$ cat config.mk
export PLATFORM = ihp-sg13g2
export DESIGN_NAME = klein80_serial_host
export DESIGN_NICKNAME = d
export VERILOG_FILES = /design/src/rtl/klein80_serial_host.sv
export SDC_FILE = /design/constraint.sdc
export NUM_CORES = 1
export LEC_CHECK = 0
export BUFFER_PORTS_ARGS = -buffer_cell sg13g2_buf_2
export CELL_PAD_IN_SITES_DETAIL_PLACEMENT = 1
export CELL_PAD_IN_SITES_GLOBAL_PLACEMENT = 2
export CORE_MARGIN = 17
export CORE_UTILIZATION = 23
export CTS_CLUSTER_SIZE = 7
export DETAILED_ROUTE_END_ITERATION = 12
export GPL_TIMING_DRIVEN = 0
export PLACE_DENSITY = 0.59
export SLEW_MARGIN = 30
export SYNTH_ARGS = -nofsm -noshare
export SYNTH_HDL_FRONTEND = slang
export SYNTH_SLANG_ARGS = --single-unit
$ cat constraint.sdc
create_clock -name ck -period 1.3 [get_ports ck]
set_input_delay 0.195 -clock ck [delete_from_list [all_inputs] [get_ports ck]]
set_output_delay 0.195 -clock ck [all_outputs]
set_load 0.1 [all_outputs]
$ cat src/rtl/klein80_serial_host.sv
// klein80_serial_host
// Host-side driver for the byte-serial KLEIN-80 core. It takes a parallel
// 64-bit plaintext and 80-bit key and streams them to the core one byte per
// cycle, starting with a core_start pulse. It then waits, under a watchdog,
// for core_ready and assembles the eight returned ciphertext bytes into ct.
//
// Ports
//   ck, rst_n          clock, asynchronous active-low reset
//   req                start request, sampled only while idle
//   pt[63:0]           plaintext, byte 0 = pt[63:56]
//   key80[79:0]        key, byte 0 = key80[79:72]
//   busy               high in every state except idle
//   done               one-cycle end-of-operation pulse (success or timeout)
//   err                timeout flag, held until the next accepted req
//   ct[63:0]           ciphertext, valid from done until the next accepted req
//   core_start         core start pulse (first load cycle)
//   core_inp[7:0]      plaintext byte to the core
//   core_key[7:0]      key byte to the core
//   core_ready         ciphertext-available strobe from the core
//   core_out[7:0]      ciphertext byte from the core
module klein80_serial_host #(
  parameter int unsigned TIMEOUT = 1023
) (
  input  logic        ck,
  input  logic        rst_n,
  input  logic        req,
  input  logic [63:0] pt,
  input  logic [79:0] key80,
  output logic        busy,
  output logic        done,
  output logic        err,
  output logic [63:0] ct,
  output logic        core_start,
  output logic [7:0]  core_inp,
  output logic [7:0]  core_key,
  input  logic        core_ready,
  input  logic [7:0]  core_out
);

  localparam logic [15:0] TIMEOUT_C = 16'(TIMEOUT);

  typedef enum logic [2:0] {
    S_IDLE,
    S_LOAD,
    S_WAIT,
    S_UNLOAD,
    S_FIN
  } state_t;

  state_t      state_q, state_d;
  logic [63:0] pt_sr_q, pt_sr_d;
  logic [79:0] key_sr_q, key_sr_d;
  logic [3:0]  cnt_q, cnt_d;
  logic [15:0] wdog_q, wdog_d;
  logic        busy_q, busy_d;
  logic        done_q, done_d;
  logic        err_q, err_d;
  logic [63:0] ct_q, ct_d;
  logic        start_q, start_d;
  logic [7:0]  inp_q, inp_d;
  logic [7:0]  key_q, key_d;

  always_comb begin
    state_d  = state_q;
    pt_sr_d  = pt_sr_q;
    key_sr_d = key_sr_q;
    cnt_d    = cnt_q;
    wdog_d   = wdog_q;
    busy_d   = busy_q;
    done_d   = 1'b0;
    err_d    = err_q;
    ct_d     = ct_q;
    start_d  = 1'b0;
    inp_d    = inp_q;
    key_d    = key_q;

    unique case (state_q)
      S_IDLE: begin
        if (req) begin
          // Byte 0 goes straight out of the accepting edge so that load
          // cycle 0 already presents it; the shift registers keep the rest.
          state_d  = S_LOAD;
          busy_d   = 1'b1;
          start_d  = 1'b1;
          inp_d    = pt[63:56];
          key_d    = key80[79:72];
          pt_sr_d  = {pt[55:0], 8'h00};
          key_sr_d = {key80[71:0], 8'h00};
          ct_d     = '0;
          err_d    = 1'b0;
          cnt_d    = '0;
        end
      end

      S_LOAD: begin
        if (cnt_q == 4'd9) begin
          state_d = S_WAIT;
          wdog_d  = '0;
          inp_d   = '0;
          key_d   = '0;
        end else begin
          // Plaintext shifts in zeros, so load cycles 8 and 9 send 0x00.
          inp_d    = pt_sr_q[63:56];
          key_d    = key_sr_q[79:72];
          pt_sr_d  = {pt_sr_q[55:0], 8'h00};
          key_sr_d = {key_sr_q[71:0], 8'h00};
          cnt_d    = cnt_q + 4'd1;
        end
      end

      S_WAIT: begin
        // core_ready is tested first so it wins on the expiry cycle.
        if (core_ready) begin
          ct_d    = {ct_q[55:0], core_out};
          cnt_d   = 4'd1;
          state_d = S_UNLOAD;
        end else if (wdog_q == TIMEOUT_C) begin
          err_d   = 1'b1;
          done_d  = 1'b1;
          state_d = S_FIN;
        end else begin
          wdog_d = wdog_q + 16'd1;
        end
      end

      S_UNLOAD: begin
        ct_d = {ct_q[55:0], core_out};
        if (cnt_q == 4'd7) begin
          done_d  = 1'b1;
          state_d = S_FIN;
        end else begin
          cnt_d = cnt_q + 4'd1;
        end
      end

      S_FIN: begin
        busy_d  = 1'b0;
        state_d = S_IDLE;
      end

      default: begin
        state_d = S_IDLE;
        busy_d  = 1'b0;
      end
    endcase
  end

  always_ff @(posedge ck or negedge rst_n) begin
    if (!rst_n) begin
      state_q  <= S_IDLE;
      pt_sr_q  <= '0;
      key_sr_q <= '0;
      cnt_q    <= '0;
      wdog_q   <= '0;
      busy_q   <= 1'b0;
      done_q   <= 1'b0;
      err_q    <= 1'b0;
      ct_q     <= '0;
      start_q  <= 1'b0;
      inp_q    <= '0;
      key_q    <= '0;
    end else begin
      state_q  <= state_d;
      pt_sr_q  <= pt_sr_d;
      key_sr_q <= key_sr_d;
      cnt_q    <= cnt_d;
      wdog_q   <= wdog_d;
      busy_q   <= busy_d;
      done_q   <= done_d;
      err_q    <= err_d;
      ct_q     <= ct_d;
      start_q  <= start_d;
      inp_q    <= inp_d;
      key_q    <= key_d;
    end
  end

  assign busy       = busy_q;
  assign done       = done_q;
  assign err        = err_q;
  assign ct         = ct_q;
  assign core_start = start_q;
  assign core_inp   = inp_q;
  assign core_key   = key_q;

endmodule

# Yosys cells after proc, flatten, opt, wreduce, memory -nomap -nowiden

Index checks and enable logic that the tools add are counted.

Flip-flop bits (word level): 251
Logic and storage cells: 88

Reduce and logical (&&, ||, !) cells: 15
Muxes and demuxes: 42
Add/subtract/negate cells: 2
Equality and inequality tests: 16
Bitwise operators: 1

Operators with widths:

| operator              | number |
|---|---|
| $mux 64               | 4 |
| $pmux 64 s3           | 1 |
| $mux 80               | 2 |
| $pmux 80 s2           | 1 |
| $pmux 64 s2           | 1 |
| $mux 16               | 3 |
| $mux 8                | 4 |
| $pmux 16 s2           | 1 |
| $pmux 8 s2            | 2 |
| $ne 2x2->1 const B    | 9 |
| $add 16x1->16 const B | 1 |
| $eq 16x10->1 const B  | 1 |
| $mux 4                | 4 |
| $pmux 4 s4            | 1 |
| $mux 3                | 5 |
| $pmux 3 s4            | 1 |
| $reduce_and 4->1      | 3 |
| $mux 1                | 9 |
| $eq 3x2->1 const B    | 2 |
| $pmux 1 s2            | 3 |
| $reduce_and 3->1      | 2 |
| $reduce_bool 2->1     | 3 |
| $reduce_and 5->1      | 1 |
| $add 4x1->4 const B   | 1 |
| other kinds (10)      | 11 |

# Longest topological paths before layout

Gate-level depths: netlist (run 1).

Word-level depth: 4
Depth in mapped cells: 9
Mapped depth without buffers: 5

# Worst setup path before layout (run 1)

Ideal clock, no wire load.

Path type: reg2reg
From: register wdog_q[3]
To: register wdog_q[15]
Setup slack: 0.072 ns
Data required time: 1.178 ns
Period minus slack after synthesis: 1.228 ns
Cell stages (with the launch flop): 7
Path buffers: 1
Arrival time: 1.107 ns
Cell sequence: dfrbpq_1 -> buf_8 -> nand3_1 -> nor4_2 -> nand4_1 -> nor2_2 -> mux2_1

Word-level cells in the longest chain between the ends: 4
Elaborated cells between the ends (all ways): 7
Those cells by class: add/sub (1); eq/ne (2); mux (3); reduce/logical (1)

Ends and longest elaborated chain:

| what                     | line | text |
|---|---|---|
| start: declaration       | 54   | `logic [15:0] wdog_q, wdog_d;` |
| start signal: assignment | 167  | `wdog_q <= wdog_d;` |
| $add 16x1->16            | 122  | `wdog_d = wdog_q + 16'd1;` |
| $mux 16                  | 117  | `end else if (wdog_q == TIMEOUT_C) begin` |
| $mux 16                  | 113  | `if (core_ready) begin` |
| $pmux 16 s2              | 77   | `unique case (state_q)` |

Parallel ways exist; a longest one is shown, timed or not. The select of a mux whose other input is x is not followed.
A chain may end at the register's enable or synchronous reset.

# Worst setup path after layout (run 1)

From: register state_q[1]
To: register pt_sr_q[39]

Word-level cells in the longest chain between the ends: 3
Elaborated cells between the ends (all ways): 7
Those cells by class: eq/ne (3); mux (1); reduce/logical (3)

Ends and longest elaborated chain:

| what                                                             | line | text |
|---|---|---|
| start: declaration                                               | 50   | `state_t state_q, state_d;` |
| start signal: assignment                                         | 163  | `state_q <= state_d;` |
| $eq 3x1->1 / $logic_not 3->1 (equally long branches)             | 77   |  |
| $ne 2x2->1 (no line) / $reduce_bool 2->1 (equally long branches) | n/a  |  |
| $reduce_and 3->1 (no line)                                       | n/a  |  |
| end signal: assignment                                           | 164  | `pt_sr_q <= pt_sr_d;` |
| end: declaration                                                 | 51   | `logic [63:0] pt_sr_q, pt_sr_d;` |

Parallel ways exist; a longest one is shown, timed or not.

==> impl_metrics.tcl, run 1 <==
set metrics [dict create \
    reg2reg_setup_slack_ns 0.01 \
    rows 77 \
    drtPass1Iterations 4 \
    vdd_drop_max_uv 24200 \
    fin_crit_ns 1.29 \
    fin_crit_sh_pct 99.0 \
    comb_power_share_pct 40.8 \
    final_nets 1551 \
    core_mm2 0.0852 \
    antennaDiodeCount 0 \
    grt_pass1_vias 9574 \
    drive_gt1_share_pct 31.6 \
    synth_area_mm2 0.0198 \
    start_kind "flop" \
    insertion_delay_ns 0.27 \
    grt_usage_pct 6.49 \
    crit_fanout 8 \
    timing.rr.end "pt_sr_q[39]$_DFFE_PN0P_" \
    viasPerCell 5.98 \
    tns_ns 0 \
    max_slew_margin_pct 89.4 \
    synth_seq_cells 235 \
    max_freq_mhz 777 \
    syn-num-nets 1107 \
    crit_required_ns 1.45 \
    cts_sinks 235 \
    p_leak_uw 3.74 \
    setup_viol 0 \
    cts_buffers 43 \
    ios 240 \
    wire_per_inst_um 38.6 \
    dp_hpwl_um 42000 \
    dp.cells 1287 \
    fillCellCount 5762 \
    cts_root_buffer "buf_16" \
    cap_viol_max_count 0 \
    critPathMaxStageDelay_ns 0.20 \
    die_area_mm2 0.107 \
    hold_end "ct[6]$_DFFE_PN0P_" \
    antenna_found_initial 0 \
    postSynthAreaPerCell_um2 20.8 \
    synthToLayoutAreaGrowth_pct 39.4 \
    p_sw_share_pct 25.0 \
    critPathMostFrequentCell "buf_16" \
    instances_no_fill 1400 \
    grt_overflow 0 \
    htreeDepth 3 \
    ant_nets 0 \
    die_x_um 328 \
    yosysSeqAreaShare_pct 58.1 \
    ys_warn_count 1 \
    layout_commonest_cell "buf_2" \
    regArea_mm2 0.0115 \
    most-common-layout-cells "267 x buf_2, 229 x mux2_1, 227 x dfrbpq_1" \
    grt_first_pass_wirelength_um 77700 \
    nWellTaps 0 \
    die_h_um 328 \
    worst-endpoint-arrival_ns 1.44 \
    synthesis.instances 951 \
    clk_pin_slew_ns 0.03 \
    drv_fanout 0 \
    maxSlewViolCount 0 \
    multi_input_area_mm2 0.00757 \
    path_cells "buf_8 > buf_1 > nor4_2 > buf_2 > nor2_2 > buf_8 > buf_16 > buf_16 > buf_16 > mux2_1" \
    io_buffers 238 \
    drtIter0Drc 243 \
    hp-class "in2reg" \
    power.internal_uw 27000 \
    reg2regPathDepth 10 \
    switching_power_uw 9030 \
    slowest_stage "dfrbpq_2" \
    holdPathStages 3 \
    seqPwrFrac_pct 36.8 \
    worstHoldStart "core_out[6]" \
    routed_wirelength_um 54000 \
    worst_pin_slew_ns 0.265 \
    power_density_mw_per_mm2 1310 \
    grt_max_degree 9 \
    clock_path_buffers 3 \
    drc 0 \
    yosysUniqueCellTypes 30 \
    crit_type "reg2reg" \
    hold_violations 0 \
    r2r-start "state_q[1]$_DFFE_PN0P_" \
    rsz0062_at_grt "yes" \
    gp_congestion 0.498 \
    cp_num_buf_inv 7 \
    status "complete, no violations" \
    initial_core_util_pct 23.3 \
    cp-end-kind "flop" \
    detailroute.via_count 8370 \
    finClkSkew_ns 0.00920 \
    crit_family "buffers and inverters" \
    cts_tree "built" \
    synth_top_flop_cell "dfrbpq_1" \
    pwr-share-clk_pct 22.4 \
]
==> cell type report <==
type	instances	share of cell area (%)
Sequential cell	235	41.7
Multi-Input combinational cell	617	27.4
Timing Repair Buffer	407	17.8
Clock buffer	50	8.13
Buffer	60	4.33
Inverter	31	0.617
==> Yosys cell counts (2+ instances only) <==
cell | n | area share [%]
nor2b_1 | 7 | 0.32
mux2_1 | 229 | 21
dfrbpq_1 | 235 | 58
nor3_1 | 6 | 0.27
nor4_1 | 3 | 0.16
nand4_1 | 4 | 0.22
o21ai_1 | 84 | 3.8
and2_1 | 6 | 0.27
a21oi_2 | 2 | 0.15
buf_1 | 38 | 1.4
inv_1 | 31 | 0.85
a21o_1 | 7 | 0.45
nand2b_1 | 8 | 0.37
a21oi_1 | 13 | 0.60
nand3_1 | 9 | 0.41
or4_1 | 2 | 0.15
a22oi_1 | 35 | 1.9
nor4_2 | 2 | 0.22
buf_4 | 10 | 0.73
xnor2_1 | 3 | 0.22
nor2_1 | 21 | 0.77
nand2_1 | 169 | 6.2
buf_2 | 19 | 0.87
xor2_1 | 2 | 0.15
==> worst max path at each step <==
stage | depth (start not counted) | startpoint | endpoint
floorplan | 6 | wdog_q[3]$_DFFE_PN0P_ | wdog_q[15]$_DFFE_PN0P_
global placement | 1 | rst_n | core_key[4]$_DFFE_PN0P_
detailed placement | 11 | state_q[2]$_DFFE_PN0P_ | pt_sr_q[59]$_DFFE_PN0P_
CTS | 11 | state_q[0]$_DFFE_PN0P_ | key_sr_q[66]$_DFFE_PN0P_
global route | 9 | cnt_q[1]$_DFFE_PN0P_ | pt_sr_q[19]$_DFFE_PN0P_
finish | 10 | state_q[1]$_DFFE_PN0P_ | pt_sr_q[39]$_DFFE_PN0P_
==> through the flow <==
| step | area [um^2] | power, uW | worst slack (ns) | hold slack (ns) | util, % |
|---|---|---|---|---|---|
| final | 27600 | 36100 | 0.0133 | 0.0984 | 32.4 |
| after global placement | 22000 | 23000 | -2.38 | 0.272 | 25.8 |
| after floorplan | 19800 | 20600 | 0.0718 | 0.266 | - |
| after global routing | 27600 | 37600 | -0.0706 | 0.0529 | 32.4 |
| after CTS | 27100 | 35700 | -0.0372 | 0.0619 | 31.8 |
| after detailed placement | 22700 | 23700 | -0.995 | 0.276 | 26.6 |
==> sequential cells by signal (all words and copies together) (netlist names) <==
| register | count |
|---|---|
| done | 1 |
| pt_sr_q | 56 |
| wdog_q | 16 |
| err | 1 |
| core_key | 8 |
| state_q | 3 |
| core_inp | 8 |
| core_start | 1 |
| cnt_q | 4 |
| busy | 1 |
| key_sr_q | 72 |
| ct | 64 |
==> power groups by stage <==
stage	Clock [uW]	Combinational [uW]	Sequential, uW
4_1_cts	8190	14200	13300
5_1_grt	8500	15700	13400
6_report	8090	14700	13300
3_3_place_gp	0	9620	13400
2_1_floorplan	0	6540	14100
3_5_place_dp	0	10400	13300
==> worst register-to-register path: cells and delay by family (launching register included) <==
family | cells | stage delay, ns
buffers and inverters | 7 | 0.61
flip-flops | 1 | 0.20
multiplexers | 1 | 0.14
AND/OR/NAND/NOR | 2 | 0.22
==> cells by family after synthesis <==
| logic type | count (synthesis) | synth area share, % |
|---|---|---|
| mux | 229 | 21.0 |
| simple gates | 242 | 9.67 |
| buf+inv | 99 | 3.96 |
| xor+xnor | 5 | 0.366 |
| flops | 235 | 58.1 |
| compound gates | 141 | 6.95 |
==> per-layer routing <==
layer / vias to the layer above / part of all wire (%) / GRT usage (%) / wire length, um
Metal5: - / 0 / 0 / 0
Metal1: 4391 / - / - / -
Metal4: 0 / 0.44 / 0 / 236
Metal3: 28 / 45 / 10.8 / 24300
Metal2: 3951 / 55 / 15.7 / 29500
==> repair_timing <==
item / CTS / global route
setup buffers: 48 / 26
pin swaps: 13 / 11
hold buffers: 0 / 0
gates resized for setup: 232 / 58
setup endpoints to repair: 237 / 217
(Power assumes the default switching activity.)
==> inputs of run 2 (changes only) <==
RECOVER_POWER = 25   (was default)
==> run 2 against run 1 <==
Critical path depth unchanged. Sequential share of layout area is essentially flat. Utilization is essentially flat. Cell area barely moved. Non-clock buffer count did not move. Die area stayed put. Sequential power barely moved. Fmax unchanged. Count of clock-buffer cells in the layout unchanged. Wire length about the same.
==> impl_metrics.tcl, run 2 (synthesized netlist as in run 1, its figures left out) <==
set metrics [dict create \
    drive_gt1_share_pct 31.5 \
    power_density_mw_per_mm2 1310 \
    htreeDepth 3 \
    antenna_found_initial 0 \
    setup_viol 0 \
    clock_path_buffers 3 \
    cts_root_buffer "buf_16" \
    maxSlewViolCount 0 \
    detailroute.via_count 8370 \
    drc 0 \
    total_power_uw 36100 \
    layout_commonest_cell "buf_2" \
    cp-end-kind "flop" \
    nWellTaps 0 \
    hold_buffers 0 \
    status "complete, no violations" \
    place_ws_ns -0.995 \
    critPathMaxStageDelay_ns 0.20 \
    viasPerCell 5.98 \
    antennaDiodeCount 0 \
    slowest_stage "dfrbpq_2" \
    timing.critical_path.from "state_q[1]$_DFFE_PN0P_" \
    worst_slack_ns 0.0133 \
    die_area_mm2 0.107 \
    cts_buffers 43 \
    cts_sinks 235 \
    insertion_delay_ns 0.27 \
    fin_hold_ws_ns 0.0984 \
    reg2reg_setup_slack_ns 0.01 \
    cap_viol_max_count 0 \
    crit_required_ns 1.45 \
    die_x_um 328 \
    grt_max_degree 9 \
    hold_end "ct[6]$_DFFE_PN0P_" \
    ant_nets 0 \
    instances_no_fill 1400 \
    path_cells "buf_8 > buf_1 > nor4_2 > buf_2 > nor2_2 > buf_8 > buf_16 > buf_16 > buf_16 > mux2_1" \
    rows 77 \
    hp-class "in2reg" \
    worst_pin_slew_ns 0.265 \
    synthToLayoutAreaGrowth_pct 39.4 \
    fin_crit_sh_pct 99.0 \
    drtIter0Drc 243 \
    critPathMostFrequentCell "buf_16" \
    rsz0062_at_grt "yes" \
    ios 240 \
    gp_congestion 0.498 \
    largest_register "key_sr_q" \
    hold_violations 0 \
    max_freq_mhz 777 \
    crit_fanout 8 \
    worstHoldStart "core_out[6]" \
    fin_crit_ns 1.29 \
    timing.rr.end "pt_sr_q[39]$_DFFE_PN0P_" \
    start_kind "flop" \
    p_leak_uw 3.74 \
    holdPathStages 3 \
    grt_pass1_vias 9574 \
    fin_area_mm2 0.0276 \
    die_h_um 328 \
    io_buffers 238 \
    core_mm2 0.0852 \
    worst-endpoint-arrival_ns 1.44 \
    grt_first_pass_wirelength_um 77700 \
    placed_area_mm2 0.0227 \
    r2r-start "state_q[1]$_DFFE_PN0P_" \
    grt_overflow 0 \
    most-common-layout-cells "266 x buf_2, 229 x mux2_1, 227 x dfrbpq_1" \
    routed_wirelength_um 54000 \
    dp_hpwl_um 42000 \
    grt_usage_pct 6.49 \
    reg2regPathDepth 10 \
    drv_fanout 0 \
    initial_core_util_pct 23.3 \
    largest_reg_flops 72 \
    drtPass1Iterations 4 \
    final_nets 1551 \
    dp.cells 1287 \
    cts_tree "built" \
    vdd_drop_max_uv 24200 \
    crit_type "reg2reg" \
    finClkSkew_ns 0.00920 \
    wire_per_inst_um 38.6 \
    max_slew_margin_pct 89.4 \
    clk_pin_slew_ns 0.03 \
]
run 2: per-stage QoR:
stage / TNS (ns) / util, %
after floorplan: 0 / -
after global placement: -569.85 / 25.8
after detailed placement: -145.11 / 26.6
after CTS: -1.20 / 31.8
after global routing: -2.87 / 32.4
final: 0 / 32.4
run 2: repair_timing:
action                                  4_1_cts  5_1_grt
setup buffers                                48       26
pin swaps                                    13       11
gates resized for setup                     232       58
endpoints found under the setup margin      237      217
run 2: critical path, delay by kind of cell (launching register included):
| family | cells | cell delay (ns) |
|---|---|---|
| buffers and inverters | 7 | 0.60 |
| flip-flops | 1 | 0.20 |
| multiplexers | 1 | 0.14 |
| AND/OR/NAND/NOR | 2 | 0.22 |
run 2: layer usage:
metal   track usage (%)  vias up  wire [um]
Metal2             15.7     3951      29500
Metal1                -     4391          -
Metal5                0        -          0
Metal4                0        0        236
Metal3             10.8       28      24300
run 2: area by class of cell:
| cell class | instances | area [um^2] |
|---|---|---|
| clock buffers | 50 | 2250 |
| repair buffers | 407 | 4910 |
| flip-flops and latches | 235 | 11500 |
| multi-input cells | 617 | 7570 |
| fillers | 5762 | 57600 |
| plain buffers | 60 | 1200 |
| inverters | 31 | 171 |
run 2: report_power, final:
part,switching (uW),internal [uW]
Sequential,651,12600
Combinational,5830,8880
Clock,2550,5530
run 2: worst max path at each step:
stage / cells past startpoint / slack [ns] / endpoint
after floorplan: 6 / 0.07 / wdog_q[15]$_DFFE_PN0P_
after global placement: 1 / -2.38 / core_key[4]$_DFFE_PN0P_
after detailed placement: 11 / -1.0 / pt_sr_q[59]$_DFFE_PN0P_
after CTS: 11 / -0.04 / key_sr_q[66]$_DFFE_PN0P_
after global routing: 9 / -0.07 / pt_sr_q[19]$_DFFE_PN0P_
final: 10 / 0.01 / pt_sr_q[39]$_DFFE_PN0P_
==> inputs of run 3 (changes only) <==
CORE_UTILIZATION = 38   (was 23)
PLACE_DENSITY = 0.87   (was 0.59)
==> run 3 against run 2 <==
The run now ends with negative setup slack unresolved. Sequential cell count did not move. First-iteration DRC count rose by 42%. Register-to-register slack got worse by 0.03 ns. Cell area fell by 2.6%. Hold slack got worse by 0.036 ns. Clock power fell by 8.8%. Critical endpoint is now pt_sr_q[17]$_DFFE_PN0P_. Largest cell class unchanged.
==> impl_metrics.tcl, run 3 (synthesized netlist as in run 1, its figures left out) <==
set metrics [dict create \
    status "finished, violations left" \
    violations "negative setup slack" \
    grt_overflow 0 \
    total_power_uw 34600 \
    drtIter0Drc 346 \
    most-common-layout-cells "263 x buf_2, 231 x dfrbpq_1, 229 x mux2_1" \
    grt_usage_pct 9.30 \
    drtPass1Iterations 4 \
    antenna_found_initial 0 \
    drc 0 \
    crit_fanout 8 \
    fin_area_mm2 0.0269 \
    antennaDiodeCount 0 \
    hold_buffers 0 \
    dp_hpwl_um 38100 \
    io_buffers 238 \
    fin_hold_ws_ns 0.0623 \
    hp-class "in2reg" \
    largest_reg_flops 72 \
    placed_area_mm2 0.0227 \
    start_kind "flop" \
    maxSlewViolCount 0 \
    worst-endpoint-arrival_ns 1.50 \
    crit_type "reg2reg" \
    detailroute.via_count 8554 \
    grt_first_pass_wirelength_um 73600 \
    seqPwrFrac_pct 38.4 \
    worst_pin_slew_ns 0.280 \
    cp-end-kind "flop" \
    power.internal_uw 25900 \
    largest_register "key_sr_q" \
    place_ws_ns -0.852 \
    cts_root_buffer "buf_8" \
    drive_gt1_share_pct 30.9 \
    viasPerCell 6.21 \
    layout_commonest_cell "buf_2" \
    die_h_um 262 \
    vdd_drop_max_uv 35800 \
    clk_pin_slew_ns 0.02 \
    drv_fanout 0 \
    cts_tree "built" \
    finClkSkew_ns 0.0130 \
    grt_max_degree 9 \
    htreeDepth 3 \
    cts_sinks 235 \
    gp_congestion 0.562 \
    initial_core_util_pct 39.0 \
    setup_viol 15 \
    p_sw_share_pct 25.1 \
    clock_path_buffers 3 \
    die_area_mm2 0.0688 \
    cap_viol_max_count 0 \
    ios 240 \
    synthToLayoutAreaGrowth_pct 35.7 \
    grt_pass1_vias 9458 \
    insertion_delay_ns 0.31 \
    pwr-share-clk_pct 21.3 \
    rsz0062_at_grt "yes" \
    wire_per_inst_um 36.7 \
    power_density_mw_per_mm2 1290 \
    die_x_um 262 \
    comb_power_share_pct 40.2 \
    tns_ns -0.0900 \
    p_leak_uw 1.61 \
    max_freq_mhz 757 \
    crit_required_ns 1.48 \
    switching_power_uw 8700 \
    rows 59 \
    worst_slack_ns -0.0206 \
    core_mm2 0.0508 \
    cts_buffers 43 \
    nWellTaps 0 \
    max_slew_margin_pct 88.8 \
    routed_wirelength_um 50500 \
    fillCellCount 3093 \
    ant_nets 0 \
    hold_violations 0 \
    final_nets 1529 \
    fin_crit_ns 1.32 \
    fin_crit_sh_pct 102 \
]
-- run 3: cell types whose count changed in the layout (fill, tap and decap cells not counted), sizes merged --
cell | before | now
buf | 517 | 495
-- run 3: critical path, cell delays in order, from the launching register on --
cell and delay, ns:
dfrbpq_1 0.18, buf_2 0.09, buf_8 0.09, nor2_2 0.05
o21ai_1 0.07, nor2_1 0.08, buf_2 0.12, buf_8 0.09
buf_16 0.09, buf_16 0.08, buf_16 0.07, mux2_1 0.16
-- run 3: power groups by stage --
stage	registers, uW	clock network (uW)	logic [uW]
after floorplan	14100	0	6540
after global placement	13400	0	9200
after detailed placement	13300	0	9990
after CTS	13300	7400	13000
after global routing	13400	7710	14700
final	13300	7380	13900
-- run 3: area by class of cell --
| type | count | area, um^2 | share of cell area, % |
|---|---|---|---|
| plain buffers | 63 | 1250 | 4.66 |
| clock buffers | 50 | 2050 | 7.62 |
| inverters | 31 | 171 | 0.634 |
| multi-input cells | 617 | 7580 | 28.2 |
| flip-flops and latches | 235 | 11500 | 42.8 |
| repair buffers | 382 | 4330 | 16.1 |
-- run 3: final timing paths --
check	from	to	slack, ns	depth (start not counted)
min reg2reg	ct[61]$_DFFE_PN0P_	ct[61]$_DFFE_PN0P_	0.28	2
max	state_q[2]$_DFFE_PN0P_	pt_sr_q[17]$_DFFE_PN0P_	-0.02	11
min in group asynchronous	rst_n	ct[58]$_DFFE_PN0P_	0.51	3
max reg2reg	state_q[2]$_DFFE_PN0P_	pt_sr_q[17]$_DFFE_PN0P_	-0.02	11
max in group asynchronous	rst_n	key_sr_q[44]$_DFFE_PN0P_	0.06	5
min	core_out[5]	ct[5]$_DFFE_PN0P_	0.06	3
-- run 3: timing repair --
item	in CTS	in global routing
pin swaps	5	13
resized for setup	203	68
setup buffers	29	22
endpoints found under the setup margin	224	204
-- run 3: routing by layer --
layer / track usage [%] / vias to the layer above / wire, um
Metal5: 0 / - / 0
Metal3: 15.2 / 89 / 22400
Metal4: 0 / 0 / 529
Metal1: - / 4342 / -
Metal2: 22.8 / 4123 / 27600
-- run 3: stage by stage --
stage	util, %	cells
2_1_floorplan	-	951
3_3_place_gp	43.2	1189
3_5_place_dp	44.6	1284
4_1_cts	51.9	1361
5_1_grt	52.9	1378
6_report	52.9	1378
